File: src/rtl/salamander_pkg.sv
// Shared Salamander-4 definitions: default datapath widths used by the PC,
// fetch unit and decoder, plus the fetch controller state encoding.
package salamander_pkg;

   localparam int SAL_ADDR_W  = 5;
   localparam int SAL_INSTR_W = 8;

   typedef enum logic [2:0] {
      IDLE,
      ISSUE,
      WAIT,
      HOLD,
      HALT
   } fetch_state_t;

endpackage

File: src/rtl/fetch_unit.sv
// Salamander-4 instruction fetch: issues one ROM read per fetch, waits out the
// ROM latency, then holds the instruction behind a valid/ready handshake.
module fetch_unit
   import salamander_pkg::*;
#(
   parameter int ADDR_W  = SAL_ADDR_W,
   parameter int INSTR_W = SAL_INSTR_W,
   parameter int MEM_LAT = 1
) (
   input  logic               clk,
   input  logic               rstn,
   input  logic               en,
   input  logic [ADDR_W-1:0]  pc_val,
   input  logic               pc_max,
   output logic               pc_inc,
   output logic               mem_rd,
   output logic [ADDR_W-1:0]  mem_addr,
   input  logic [INSTR_W-1:0] mem_rdata,
   output logic [INSTR_W-1:0] instr,
   output logic [ADDR_W-1:0]  instr_pc,
   output logic               instr_valid,
   input  logic               instr_ready,
   input  logic               flush,
   output logic               halted
);

   localparam int CNT_W = $clog2(MEM_LAT + 1);
   localparam logic [CNT_W-1:0] CNT_LOAD = CNT_W'(MEM_LAT - 1);

   fetch_state_t        state;
   fetch_state_t        state_nxt;
   logic [CNT_W-1:0]    lat_cnt;
   logic [ADDR_W-1:0]   pend_addr;
   logic [ADDR_W-1:0]   instr_pc_q;
   logic [INSTR_W-1:0]  instr_q;

   // Capture happens only in WAIT, so a ROM return arriving after a flush or
   // reset has nowhere to land.
   always_ff @(posedge clk) begin
      if (!rstn) begin
         state      <= IDLE;
         lat_cnt    <= '0;
         pend_addr  <= '0;
         instr_q    <= '0;
         instr_pc_q <= '0;
      end else begin
         state <= state_nxt;
         case (state)
            ISSUE: begin
               pend_addr <= pc_val;
               lat_cnt   <= CNT_LOAD;
            end
            WAIT: begin
               if (lat_cnt == '0) begin
                  if (!flush) begin
                     instr_q    <= mem_rdata;
                     instr_pc_q <= pend_addr;
                  end
               end else begin
                  lat_cnt <= lat_cnt - CNT_W'(1);
               end
            end
            default: ;
         endcase
      end
   end

   always_comb begin
      state_nxt = state;
      unique case (state)
         IDLE: begin
            if (pc_max)
               state_nxt = HALT;
            else if (en)
               state_nxt = ISSUE;
         end
         ISSUE: state_nxt = flush ? IDLE : WAIT;
         WAIT: begin
            if (flush)
               state_nxt = IDLE;
            else if (lat_cnt == '0)
               state_nxt = HOLD;
         end
         // Flush wins over a same-cycle handshake; address all-ones halts
         // rather than letting the PC wrap back to 0.
         HOLD: begin
            if (flush)
               state_nxt = IDLE;
            else if (instr_ready) begin
               if ((&instr_pc_q) || pc_max)
                  state_nxt = HALT;
               else if (en)
                  state_nxt = ISSUE;
               else
                  state_nxt = IDLE;
            end
         end
         HALT:    state_nxt = HALT;
         default: state_nxt = IDLE;
      endcase
   end

   assign mem_rd      = (state == ISSUE);
   assign pc_inc      = (state == ISSUE);
   assign mem_addr    = mem_rd ? pc_val : '0;
   assign instr_valid = (state == HOLD);
   assign halted      = (state == HALT);
   assign instr       = halted ? '0 : instr_q;
   assign instr_pc    = halted ? '0 : instr_pc_q;

endmodule

File: config.mk
export PLATFORM = ihp-sg13g2
export DESIGN_NAME = fetch_unit
export DESIGN_NICKNAME = d
export VERILOG_FILES = /design/src/rtl/salamander_pkg.sv /design/src/rtl/fetch_unit.sv
export SDC_FILE = /design/constraint.sdc
export NUM_CORES = 1
export LEC_CHECK = 0
export BUFFER_PORTS_ARGS = -buffer_cell sg13g2_buf_2
export CAP_MARGIN = 40
export CORE_MARGIN = 20
export CORE_UTILIZATION = 51
export CTS_BUF_LIST = sg13g2_buf_16
export DETAILED_ROUTE_END_ITERATION = 8
export HOLD_SLACK_MARGIN = 0.15
export PLACE_DENSITY = 0.81
export SLEW_MARGIN = 0
export SYNTH_ARGS = -nofsm -noshare
export SYNTH_HDL_FRONTEND = slang
export SYNTH_SLANG_ARGS = --single-unit
File: constraint.sdc
create_clock -name clk -period 1.35 [get_ports clk]
set_clock_uncertainty 0.15 [all_clocks]
set_input_delay 0.135 -clock clk [delete_from_list [all_inputs] [get_ports clk]]
set_output_delay 0.135 -clock clk [all_outputs]
set_load 0.05 [all_outputs]
# --- Word-level counts from Yosys, hierarchy flattened ---
# Index checks and enable logic that the tools add are counted.
word_totals:
  reg_bits: 22
  latch_bits: 0
  ramBits: 0
  rom_bits: 0
  inputBits: 19
  output_inout_bits: 22
  word_cells: 36
  mem_count: 0
op_classes:
  addsub: 1
  mul: 0
  n_div: 0
  order_cmp: 0
  eq_ne: 7
  shifts: 0
  mux: 15
  bitwise: 2
  reduce_logical: 6
ops:
  columns: ["cell", "count"]
  rows:
  - ["two-way mux 3 bit", 7]
  - ["case mux 3 bit (5 select lines)", 1]
  - ["two-way mux 5 bit", 2]
  - ["two-way mux 8 bit", 1]
  - ["== test 3 x 2 -> 1 bit (second input constant)", 2]
  - ["inequality test 3 bit (second input constant)", 2]
  - ["AND reduction 3 bit", 2]
  - ["AND reduction 5 bit", 1]
  - ["== test 3 x 1 -> 1 bit (second input constant)", 1]
  - ["== test 3 bit (second input constant)", 1]
  - ["zero test 3 bit", 1]
  - ["inequality test 3 x 1 -> 1 bit (second input constant)", 1]
  - ["two-way mux 1 bit", 2]
  - ["two-way mux 2 bit", 1]
  - ["NOT 1 bit", 2]
  - ["case mux 1 bit (2 select lines)", 1]
  - ["nonzero test 2 bit", 1]
  - ["logical OR 1 bit", 1]
  - ["subtractor 1 bit (second input constant)", 1]

# --- Depth between registers and ports, before layout ---
logic_depth:
  word_depth: 6
  ltp_mapped: 5
  mapped_depth_nobuf: 4

# --- Worst setup path after synthesis ---
# OpenSTA, ideal clock, no wires.
synth_timing:
  path_kind: "flip-flop to flip-flop"
  from: "register state[2]"
  to: "register state[2]"
  setup_time_ps: 138
  t_arrival_ps: 946
  setup_slack_ps: 116
  stages_incl_launch_ff: 5
  n_path_buf: 0
  cell_sequence: "dfrbpq_1 > nand2b_2 > nor2_1 > a22oi_1 > a221oi_1"
synth_via:
  elab_chain_len: 3
  word_cells_on_any_way: 10
  classes_between: "eq/ne: 7; mux: 1; reduce/logical: 2"
synth_lines:
  columns: ["element", "line", "rtl"]
  rows:
  - ["start: declaration", "fetch_unit.sv:30", "fetch_state_t state;"]
  - ["start signal: assignment", "fetch_unit.sv:47", "state <= state_nxt;"]
  - ["== test 3 x 2 -> 1 bit *", null, null]
  - ["net instr_valid", "fetch_unit.sv:21", "output logic instr_valid,"]
  - ["inequality test 3 x 1 -> 1 bit (no source line)", null, null]
  - ["AND reduction 3 bit (no source line)", null, null]
# Mark *: on every way through the listed nets, which the timed path passes. The rest lies on a longest branch.
# A chain may end at the register's enable or synchronous reset.

# --- Worst setup path in the final report ---
layout_timing:
  from: "register instr_pc_q[1]"
  to: "register state[0]"
layout_via:
  elab_chain_len: 6
layout_lines:
  columns: ["element", "line", "rtl"]
  rows:
  - ["start: declaration", "fetch_unit.sv:34", "logic [ADDR_W-1:0] instr_pc_q;"]
  - ["start signal: assignment", "fetch_unit.sv:57", "instr_pc_q <= pend_addr;"]
  - ["AND reduction 5 bit", "fetch_unit.sv:90", "if ((&instr_pc_q) || pc_max)"]
  - ["logical OR 1 bit", "fetch_unit.sv:90", null]
  - ["two-way mux 3 bit", "fetch_unit.sv:90", null]
  - ["two-way mux 3 bit", "fetch_unit.sv:89", "else if (instr_ready) begin"]
  - ["two-way mux 3 bit", "fetch_unit.sv:87", "if (flush)"]
  - ["case mux 3 bit (5 select lines)", "fetch_unit.sv:70", "unique case (state)"]
# No other way between the ends. The select of a mux whose other input is x is not followed.

==> out/qor.yml <==
post_drt_via_cell_ratio: 5.087
min_period_ps: 1311
rows: 16
drv_cap: 0
finalSetupViolCount: 0
clkLatencyLatePin_ps: 130
tightest_slew_ps: 153.3
setup_tns_ps: 0
globalplace.congestion: 0.5377
cts_max_path_buffers: 2
die-width_um: 103.7
clock-sinks: 21
core_area_um2: 3832
r2r-start: "instr_pc_q[1]$_SDFFE_PN0P_"
synth-seq-cells: 21
numCtsBuffers: 5
synth_cells: 113
areaGrowthSynthToFinish_pct: 53.47
antennaDiodeCount: 0
drt-initial-drc-count: 67
ant_nets: 0
drc: 0
wl_per_cell_um: 23.64
dieArea_um2: 10740
relSlewSlack_pct: 93.89
crit_fanout: 3
worstPathArrival_ps: 1180
fin_area_um2: 3172
fmax_ghz: 0.7625
tritoncts: "done"
grt_pass1_wl_um: 7257
irDropWorstVdd_mv: 4.558
yosysWarningCount: 1
synth-main-ff-cell: "dfrbpq_1"
drt-total-wl_um: 4893
antenna_found_initial: 0
synth.distinct_cells: 27
crit_start: "instr_pc_q[1]$_SDFFE_PN0P_"
drt_pass1_iterations: 4
crit_path_start_kind: "flip-flop"
io_pins: 41
final_max_slew_viol_count: 0
grt_use_total_pct: 6.425
drv_fanout: 0
final_cell_mix: "buf_2 (40), and2_1 (37), tiehi (21), dlygate4sd3_1 (18), dfrbpq_1 (18)"
fillers: 129
critPathKind: "reg2reg"
die-height_um: 103.7
drive_above_1_share_pct: 28.99
placed_area_um2: 2564
vias: 1053
grt_max_degree: 9
pwr_density_cell_nw_per_um2: 567.8
finalCritPeriodShare_pct: 97.14
status: "finished clean"
portBuffers: 40
leakage_uw: 0.07326
hold_violations: 0
grt_pass1_vias: 1019
required_ps: 1220
final_common_cell: "buf_2"
cts_htree_levels: 2
nets: 225
start_util_pct: 53.93
syn_area_per_cell_um2: 18.29
place.detailed.hpwl_um: 3444
clk_pin_slew_worst_paths_ps: 20
grt_overflow_total: 0
taps: 0
yosysSeqAreaShare_pct: 49.78
root_buffer: "buf_16"
hold_path_startpoint: "flush"
syn_area_um2: 2067
worstSetupEndpointType: "flip-flop"
holdCritPathClass: "in2reg"
==> Yosys cell counts (2+ instances only) <==
| master | n | area share [%] |
|---|---|---|
| mux2_2 | 3 | 2.9 |
| and2_1 | 37 | 16 |
| inv_1 | 4 | 1.1 |
| nor2_2 | 2 | 1.1 |
| nand4_1 | 2 | 1.1 |
| a22oi_1 | 2 | 1.0 |
| mux2_1 | 15 | 13 |
| o21ai_1 | 2 | 0.88 |
| buf_8 | 2 | 2.3 |
| nor2_1 | 5 | 1.8 |
| dfrbpq_1 | 21 | 50 |
| buf_1 | 3 | 1.1 |
==> worst max-delay path, stage by stage, from the launching register on <==
cell           delay [ps]
dfrbpq_1              210
and2_1                120
nand4_1               170
nand4_1               100
a21oi_1                70
dlygate4sd3_1         380
==> per-stage QoR <==
stage | instances | setup WS [ps] | utilization (%) | hold slack [ps] | power [µW]
finish | 207 | 38.55 | 82.77 | 206.6 | 1801
global route | 207 | -24.07 | 82.77 | 215.5 | 1847
global placement | 173 | 202.2 | 66.90 | 176.4 | 1013
detailed placement | 173 | 151.8 | 66.90 | 184.8 | 1019
floorplan | 133 | 115.9 | - | 95.59 | 972.4
CTS | 199 | 5.878 | 80.92 | 196.7 | 1795
==> state kept, by name, summed over array words and instances (netlist names) <==
register    count
pend_addr       5
state           3
instr_q         8
instr_pc_q      5
==> logic make-up after synthesis <==
family                 share of synthesized area, %
other                                        0.3512
buffers and inverters                         4.829
AND/OR/NAND/NOR                               25.90
AO/OA/AOI/OAI                                 3.069
flip-flops                                    49.78
multiplexers                                  16.07
==> where the power goes <==
| group | switching (µW) | internal (µW) |
|---|---|---|
| sequential | 10.4 | 866 |
| clock | 193 | 545 |
| combinational | 91.6 | 94.5 |
| total | 295 | 1510 |
==> layout make-up <==
cell class | instances | area, µm² | share of cell area, %
flip-flops and latches | 21 | 1034 | 32.61
multi-input cells | 81 | 938.0 | 29.58
repair buffers | 72 | 782.0 | 24.66
clock buffers | 5 | 226.8 | 7.151
tie cells | 21 | 152.4 | 4.805
inverters | 4 | 21.77 | 0.6865
clock inverters | 3 | 16.33 | 0.5149
==> routing by layer <==
layer / wire length, µm / track usage [%]
Metal5: 0 / 0
Metal2: 2758 / 19.56
Metal4: 304 / 0
Metal3: 1830 / 7.804
==> path summary, 6_finish.rpt <==
check	to	cells past startpoint	slack [ps]
worst max-delay path	state[0]$_SDFFE_PN0P_	5	40
worst min-delay path	state[2]$_SDFFE_PN0P_	4	210
worst max register to register	state[0]$_SDFFE_PN0P_	5	40
worst min register to register	pend_addr[0]$_SDFFE_PN0P_	2	240
==> repair_timing <==
item / in CTS / in global routing
hold buffers: 18 / 0
gates resized for setup: 0 / 5
endpoints found under the setup margin: 0 / 17
setup buffers: 0 / 8
endpoints found under the hold margin: 16 / 0
Power figures use the tool's default switching activity.
